**src/rtl/button_conditioner.sv**
```systemverilog
`default_nettype none
// ============================================================================
// Module      : button_conditioner
// Description : Two-channel pushbutton front end. Each raw button level is
//               synchronized, debounced over DEBOUNCE_TICKS sample ticks and
//               turned into a single registered shift pulse per press. A
//               press accepted on both channels in the same cycle is reported
//               as a conflict instead of as two shift pulses.
// Revision    : 1.0 - initial release
// ============================================================================
module button_conditioner #(
  parameter int DEBOUNCE_TICKS = 4
) (
  input  logic clock,
  input  logic reset,
  input  logic sample_tick,
  input  logic btn_left_raw,
  input  logic btn_right_raw,
  output logic shift_left,
  output logic shift_right,
  output logic left_level,
  output logic right_level,
  output logic conflict
);

  // Counter only has to reach DEBOUNCE_TICKS-1; never narrower than one bit.
  localparam int CW = (DEBOUNCE_TICKS <= 2) ? 1 : $clog2(DEBOUNCE_TICKS);
  localparam logic [CW-1:0] C_CNT_MAX = CW'(DEBOUNCE_TICKS - 1);

  // Channel 0 is left, channel 1 is right.
  logic [1:0] w_raw;
  logic [1:0] w_level;

  assign w_raw = {btn_right_raw, btn_left_raw};

  generate
    for (genvar ch = 0; ch < 2; ch++) begin : g_chan
      logic          r_sync1;
      logic          r_sync2;
      logic [CW-1:0] r_cnt;
      logic          r_level;

      // Two-flop synchronizer for the asynchronous button level.
      always_ff @(posedge clock) begin
        if (reset) begin
          r_sync1 <= 1'b0;
          r_sync2 <= 1'b0;
        end else begin
          r_sync1 <= w_raw[ch];
          r_sync2 <= r_sync1;
        end
      end

      // Debounce: accept a new level only after DEBOUNCE_TICKS consecutive
      // ticked samples disagree with it; any agreeing sample restarts the run.
      always_ff @(posedge clock) begin
        if (reset) begin
          r_cnt   <= '0;
          r_level <= 1'b0;
        end else if (sample_tick) begin
          if (r_sync2 == r_level) begin
            r_cnt <= '0;
          end else if (r_cnt == C_CNT_MAX) begin
            r_cnt   <= '0;
            r_level <= ~r_level;
          end else begin
            r_cnt <= r_cnt + CW'(1);
          end
        end
      end

      assign w_level[ch] = r_level;
    end
  endgenerate

  assign left_level  = w_level[0];
  assign right_level = w_level[1];

  typedef enum logic [1:0] {
    ST_IDLE     = 2'd0,
    ST_ARMED    = 2'd1,
    ST_WAIT_REL = 2'd2
  } state_t;

  state_t r_state_l;
  state_t r_state_r;
  logic   r_shift_left;
  logic   r_shift_right;
  logic   r_conflict;
  logic   w_rise_l;
  logic   w_rise_r;

  // A press is taken when a channel still idles but its debounced level is high.
  assign w_rise_l = (r_state_l == ST_IDLE) && w_level[0];
  assign w_rise_r = (r_state_r == ST_IDLE) && w_level[1];

  // One-pulse FSMs for both channels plus their registered pulse outputs;
  // kept together because a simultaneous press steers both into WAIT_REL.
  always_ff @(posedge clock) begin
    if (reset) begin
      r_state_l     <= ST_IDLE;
      r_state_r     <= ST_IDLE;
      r_shift_left  <= 1'b0;
      r_shift_right <= 1'b0;
      r_conflict    <= 1'b0;
    end else begin
      r_shift_left  <= w_rise_l && !w_rise_r;
      r_shift_right <= w_rise_r && !w_rise_l;
      r_conflict    <= w_rise_l && w_rise_r;

      case (r_state_l)
        ST_IDLE:     if (w_level[0]) r_state_l <= w_rise_r ? ST_WAIT_REL : ST_ARMED;
        ST_ARMED,
        ST_WAIT_REL: if (!w_level[0]) r_state_l <= ST_IDLE;
        default:     r_state_l <= ST_IDLE;
      endcase

      case (r_state_r)
        ST_IDLE:     if (w_level[1]) r_state_r <= w_rise_l ? ST_WAIT_REL : ST_ARMED;
        ST_ARMED,
        ST_WAIT_REL: if (!w_level[1]) r_state_r <= ST_IDLE;
        default:     r_state_r <= ST_IDLE;
      endcase
    end
  end

  assign shift_left  = r_shift_left;
  assign shift_right = r_shift_right;
  assign conflict    = r_conflict;

endmodule
`default_nettype wire

```
**config.mk**
```make
export PLATFORM = asap7
export DESIGN_NAME = button_conditioner
export DESIGN_NICKNAME = d
export VERILOG_FILES = /design/src/rtl/button_conditioner.sv
export SDC_FILE = /design/constraint.sdc
export NUM_CORES = 1
export LEC_CHECK = 0
export ABC_CLOCK_PERIOD_IN_PS = 130
export BUFFER_PORTS_ARGS = -buffer_cell BUFx4_ASAP7_75t_R
export CORE_UTILIZATION = 49
export CORNER = BC
export DETAILED_ROUTE_END_ITERATION = 7
export PLACE_DENSITY_LB_ADDON = 0.15
export SYNTH_ARGS = -nofsm -noshare
export SYNTH_HDL_FRONTEND = slang
export SYNTH_SLANG_ARGS = --single-unit
```
**constraint.sdc**
```tcl
# times in ps, capacitances in fF
create_clock -name clock -period 130 [get_ports clock]
set_clock_uncertainty 20 [all_clocks]
set_input_delay 13 -clock clock [delete_from_list [all_inputs] [get_ports clock]]
set_output_delay 13 -clock clock [all_outputs]
set_load 3 [all_outputs]
```
-- Word-level counts from Yosys, hierarchy flattened
Index checks and enable logic that the tools add are counted.
- add/sub/neg operators: 2
- eq/ne operators: 12
- mux-type cells: 12
- bitwise gates (word level): 4
- reductions and logical operators: 15
- operator list (cell ; number):
    2-bit 2-to-1 mux ; 10
    2-bit == test, second input constant ; 4
    2-bit inequality test, second input constant ; 4
    2-bit one-hot mux with 2 select lines ; 2
    3-bit AND reduction ; 2
    1-bit logical AND ; 5
    2-bit by 1-bit adder with 2-bit output, second input constant ; 2
    2-bit by 1-bit == test with 1-bit output, second input constant ; 2
    2-bit zero test ; 2
    1-bit NOT ; 4
    2-bit AND reduction ; 2
    2-bit OR reduction ; 2
    1-bit == test ; 2
    1-bit zero test ; 2
- bits in registers: 17
- input bits: 5
- output and inout port bits: 5
- logic and storage cells: 58

-- Longest topological paths before layout
Gate-level depths: netlist (run 1).
- depth in word-level cells: 5
- depth in mapped cells: 4
- gate-level depth less buffers: 3

-- Worst setup path after synthesis (run 1)
No wires, ideal clock.
- kind: reg-to-reg
- from: register g_chan[0].r_level, in the netlist left_level
- to: register g_chan[0].r_cnt[1]
- library setup time: 15.1 ps
- arrival time: 115.2 ps
- path slack: -20.3 ps
- stages on the path, launching flop included: 4
- buffers on the path: 0
- clock period less this slack: 150.3 ps
- cell sequence: DFFHQNx1 XOR2x1 AND4x1 OA31x2
- cells in the longest elaborated chain, start to end: 2
- ends and longest elaborated chain (element ; line ; source):
    start: declaration ; 41 ; logic r_level;
    start signal: assignment ; 65 ; r_level <= ~r_level;
    1-bit == test ; 61 ; if (r_sync2 == r_level) begin
    2-bit 2-to-1 mux ; 61 ;
    end signal: assignment ; 67 ; r_cnt <= r_cnt + CW'(1);
    end: declaration ; 40 ; logic [CW-1:0] r_cnt;
No other way between the ends.
A chain may end at the register's enable or synchronous reset.

-- Worst setup path in the final report (run 1)
Same ends and word-level chain as after synthesis.

==> metrics.yaml, run 1 <==
status: "finished with violations"
violations: "negative setup slack"
slew_headroom_pct: 91.0
yosysWarnings: 1
rows: 16
ant_nets: 0
ios: 10
gp_congestion: 0.490
path_max_fanout: 3
final_core_util_pct: 74.8
setup_viol: 13
clock_path_buffers: 2
drt_first_pass_iters: 2
hold_viol_final: 0
finalNetCount: 116
synth_commonest_cells: "17 x DFFHQNx1, 15 x INVx1, 10 x AND3x1, 7 x NOR2x1, 6 x OA211x2"
avgSynthCellArea_um2: 0.132
path_buf_inv: 1
critPathCaptureType: "register"
cts_sinks: 17
total_power_mw: 0.329
numCtsBuffers: 3
hold_class: "input port to register"
fin_tns_setup_ps: -157
reg2regPathDepth: 4
worst_pin_slew_ps: 28.9
cp.arrival_ps: 159
dp_slack_ps: -15.9
dr_wl_m4_um: 12
grt_pass1_wl_um: 299
wl_per_cell_um: 1.23
fin_crit_sh_pct: 118
die_area_um2: 42.9
synth-async-reset-ratio_pct: 0
startpoint: "left_level"
placed_cells: 125
design_area_um2: 14.5
worst_slack_ps: -22.9
grt.overflow.total: 0
p_leak_nw: 10.4
rsz0062_at_grt: "true"
slowest_delay_ps: 48
reg2reg_from: "left_level"
layout-drive-gt1-share_pct: 50.9
clkTransAtPathRegs_ps: 20
p_per_area_nw_per_um2: 22700
cpMaxStageDelayCell: "DFFHQNx2"
grt_use_total_pct: 5.68
holdPathStages: 4
final_cell_count_no_fill: 142
ys_top_cells_by_area: "DFFHQNx1 49%, AND3x1 8.6%, OA211x2 6.9%"
drv_slew: 0
r2r_setup_slack_ps: -23
start_util_pct: 52.3
io_buffer_count: 9
fin_hold_ws_ps: 4.26
grt_max_degree: 12
vdd_drop_max_v: 0.0110
die_w_um: 6.55
cts_tree: "built"
via_per_inst: 5.15
wl_m3_um: 97
dp_hpwl_um: 128
cp_top_family: "flip-flops"
num_antenna_cells: 0
cap_violations: 0
grt_pass1_vias: 736
min_period_ps: 153
areaGrowthSynthToFinish_pct: 43.0
whs_endpoint: "g_chan[1].r_cnt[0]"
drt_iter0_drc: 7
r2r-end: "g_chan[0].r_cnt[1]"
max_freq_ghz: 6.54
start_kind: "register"
crit_chain: "BUFx6f > XOR2x1 > AND4x1 > OA31x2"
synth_ff_type: "DFFHQNx1"
synthCells: 77
root_buffer: "BUFx2"
die-height_um: 6.55
min_from: "sample_tick"
crit_required_ps: 136
htreeDepth: 1
yosysMostFrequentCell: "DFFHQNx1"
cp.depth: 4
synth_seq_area_share_pct: 48.9
drc: 0
insertion_delay_ps: 33
m2_length_um: 61
totalWireLength_um: 175
syn_nets: 82
syn-cell-area_um2: 10.1
yosys.area.top_type_share_pct: 48.9
synth_top_area_cell: "DFFHQNx1"
crit_type: "register to register"
placed_cell_area_um2: 12.6
n_fill_cell: 112
ys_ff_latch: 17
vias: 731
core-area_um2: 19.4
ys_types: 17
power breakdown:
| part | switching, mW | total [mW] | internal [mW] |
|---|---|---|---|
| combinational | 0.0116 | 0.0265 | 0.0148 |
| sequential | 0.00208 | 0.200 | 0.198 |
| clock | 0.0608 | 0.102 | 0.0411 |
| total | 0.0745 | 0.329 | 0.254 |
final cells by class:
cell class	instances	area, um2	area share, %
inverters	18	0.860	5.94
well taps	32	0.933	6.44
flip-flops and latches	17	4.99	34.4
multi-input cells	39	4.26	29.4
repair buffers	32	3.16	21.8
clock buffers	4	0.292	2.01
layout by cell type, fill, tap and decap left out, types with 3 or more instances in the layout:
cell / n
DFFHQNx1: 15
INVx1: 14
BUFx2: 13
BUFx3: 10
AND3x1: 8
NOR2x1: 7
OA211x2: 6
BUFx6f: 6
BUFx4: 4
INVx2: 3
OR3x1: 3
BUFx4f: 3
what timing repair did:
item | in CTS | in global routing
pin swaps | 7 | 4
resized for setup | 8 | 4
setup buffers | 3 | 2
hold buffers | 9 | 0
hold endpoints to repair | 8 | 0
endpoints found under the setup margin | 10 | 17
worst max path at each step:
stage	end	slack [ps]
finish	g_chan[0].r_cnt[1]	-23
global route	g_chan[0].r_cnt[1]	-26
CTS	g_chan[0].r_cnt[1]	-22
detailed placement	g_chan[0].r_cnt[1]	-16
global placement	g_chan[0].r_cnt[1]	-13
floorplan	g_chan[0].r_cnt[1]	-15
worst register-to-register path: cells and delay by family (launching register included):
kind	cells	stage delay [ps]
AND/OR/NAND/NOR	1	26
XOR/XNOR	1	18
AO/OA/AOI/OAI	1	20
flip-flops	1	48
buffers and inverters	1	15
sequential cells by signal (all words and copies together) (netlist names):
register / flops
conflict: 1
g_chan.r_cnt: 4
g_chan.r_sync1: 2
g_chan.r_sync2: 2
left_level: 1
r_state_l: 2
r_state_r: 2
right_level: 1
shift_left: 1
shift_right: 1
cell families (layout without fill, tap and decap cells):
kind of cell | Yosys count | in the layout | synth area share [%]
flops | 17 | 17 | 48.9
compound gates | 9 | 9 | 11.1
simple gates | 28 | 28 | 25.2
xor+xnor | 2 | 2 | 3.45
buf+inv | 21 | 54 | 11.4
routing by layer:
layer	vias to the layer above	GRT usage, %	part of all wire, %
M1	314	-	-
M2	374	9.64	35
M3	38	13.2	55
M4	5	3.40	6.9
M5	0	1.02	1.7
M6	0	0	0
M7	-	0	0
Note: power is estimated with default switching activity, not from simulation.
==> inputs of run 2 (changes only) <==
- BUFFER_PORTS_ARGS: -buffer_cell BUFx4_ASAP7_75t_R -> unset
- CORE_UTILIZATION: 49 -> 53
- DONT_BUFFER_PORTS: unset -> 1
==> run 2 against run 1 <==
Against the previous run:
- the run still ends with negative setup slack unresolved
- cell area fell by 9.4%
- worst hold slack gained 1.0 ps
- routed wire length down 5.1%
- sequential share of layout area is 3.6 points higher
- via count down 2.2%
- critical path type unchanged
- largest power group unchanged
- highest routed layer unchanged
==> metrics.yaml, run 2 (synthesis gave the netlist of run 1 again) <==
status: "finished with violations"
violations: "negative setup slack"
critPathCaptureType: "register"
clkTransAtPathRegs_ps: 22
total_power_mw: 0.329
r2r_setup_slack_ps: -11
totalWireLength_um: 166
setup_viol: 12
cts_sinks: 17
grt_pass1_wl_um: 275
p_per_area_nw_per_um2: 25000
root_buffer: "BUFx2"
slew_headroom_pct: 88.7
layout-drive-gt1-share_pct: 46.1
grt_max_degree: 12
die_w_um: 6.37
swShare_pct: 23.4
regMostFlops: "g_chan.r_cnt"
r2r-end: "g_chan[1].r_cnt[1]"
cp.arrival_ps: 149
worst_slack_ps: -11.3
vdd_drop_max_v: 0.00835
mostFrequentLayoutCells: "20 x BUFx2, 15 x DFFHQNx1, 14 x INVx1"
fin_crit_sh_pct: 109
io_buffer_count: 0
die_area_um2: 40.6
wl_m3_um: 83
ios: 10
netSwitchingPower_mw: 0.0770
vias: 715
crit_chain: "XOR2x1 > AND5x1 > OR3x2"
drc: 0
fin_tns_setup_ps: -81.4
cap_violations: 0
startpoint: "right_level"
start_util_pct: 57.9
grt.overflow.total: 0
hold_viol_final: 0
hold_class: "input port to register"
drt_first_pass_iters: 2
dp_slack_ps: -14.3
cpMaxStageDelayCell: "DFFHQNx2"
power_frac_clock_pct: 31.7
die-height_um: 6.37
htreeDepth: 1
grt_use_total_pct: 5.38
finalNetCount: 108
cts_tree: "built"
m2_length_um: 58
worst_pin_slew_ps: 36.3
via_per_inst: 5.42
path_max_fanout: 3
drv_slew: 0
min_period_ps: 141
p_int_mw: 0.252
dp_hpwl_um: 108
rsz0062_at_grt: "true"
grt_pass1_vias: 670
p_leak_nw: 8.40
gp_congestion: 0.481
crit_required_ps: 138
reg2regPathDepth: 3
clock_path_buffers: 2
core-area_um2: 17.5
rows: 15
insertion_delay_ps: 33
dr_wl_m4_um: 17
pwr-share-seq_pct: 60.9
reg2reg_from: "right_level"
slowest_delay_ps: 51
areaGrowthSynthToFinish_pct: 29.6
power_frac_comb_pct: 7.4
cp-endpoint: "g_chan[1].r_cnt[1]"
numCtsBuffers: 3
largest_register_ffs: 4
wl_per_cell_um: 1.26
n_fill_cell: 90
min_from: "btn_right_raw"
start_kind: "register"
drt_iter0_drc: 31
layout_commonest_cell: "BUFx2"
num_antenna_cells: 0
max_freq_ghz: 7.08
crit_type: "register to register"
ant_nets: 0
## run 2: cell types whose count changed in the layout (fill, tap and decap cells not counted)
cell / before / now
BUFx4: 4 / 0
AND3x4: 2 / 1
AND3x1: 8 / 9
BUFx3: 10 / 6
BUFx2: 13 / 20
BUFx4f: 3 / 0
BUFx6f: 6 / 2
## run 2: stage by stage
stage	instances	instance area, um2	utilization [%]	hold WS (ps)
2_1_floorplan	77	10.2	-	-4.85
3_3_place_gp	111	11.4	64.9	-11.2
3_5_place_dp	111	11.4	64.9	-11.1
4_1_cts	131	12.9	73.9	5.05
5_1_grt	132	13.1	75.1	4.26
6_report	132	13.1	75.1	5.29
## run 2: worst max-delay path, delay by kind of cell (launching register included)
family	cells	cell delay (ps)
DFF	1	51
and+or+nand+nor	2	43
xor gates and xnor gates	1	22
## run 2: cell type report
type | count | area, um2 | share of cell area [%]
flip-flops and latches | 17 | 4.99 | 38.0
repair buffers | 24 | 1.98 | 15.1
inverters | 18 | 0.860 | 6.55
well taps | 30 | 0.875 | 6.66
multi-input cells | 39 | 4.14 | 31.5
clock buffers | 4 | 0.292 | 2.22
## run 2: power by group through the flow
stage	registers [mW]	logic (mW)	clock network, mW
6_report	0.200	0.0242	0.104
5_1_grt	0.200	0.0251	0.109
4_1_cts	0.200	0.0237	0.103
3_5_place_dp	0.208	0.0104	0
3_3_place_gp	0.208	0.0103	0
2_1_floorplan	0.208	0.0145	0
## run 2: routing by layer
metal | GRT usage [%] | up-vias | share of wire, %
M5 | 3.02 | 0 | 4.2
M7 | 0 | - | 0
M3 | 10.6 | 30 | 50
M6 | 0 | 0 | 0
M2 | 10.1 | 382 | 35
M1 | - | 297 | -
M4 | 2.86 | 6 | 10
## run 2: repair_timing
| action | 4_1_cts | 5_1_grt |
|---|---|---|
| gates resized for setup | 3 | 1 |
| hold buffers | 16 | 0 |
| setup buffers | 0 | 1 |
| endpoints found under the setup margin | 10 | 12 |
| pin swaps | 4 | 0 |
| endpoints found under the hold margin | 17 | 0 |
## run 2: worst min-delay path by stage
stage          slack, ps           endpoint  depth (start not counted)
2_1_floorplan         -5  g_chan[0].r_sync1                          1
3_3_place_gp         -11  g_chan[0].r_sync2                          1
3_5_place_dp         -11  g_chan[0].r_sync2                          1
4_1_cts                5  g_chan[0].r_sync1                          5
5_1_grt                4  g_chan[1].r_sync1                          5
6_report               5  g_chan[1].r_sync1                          5
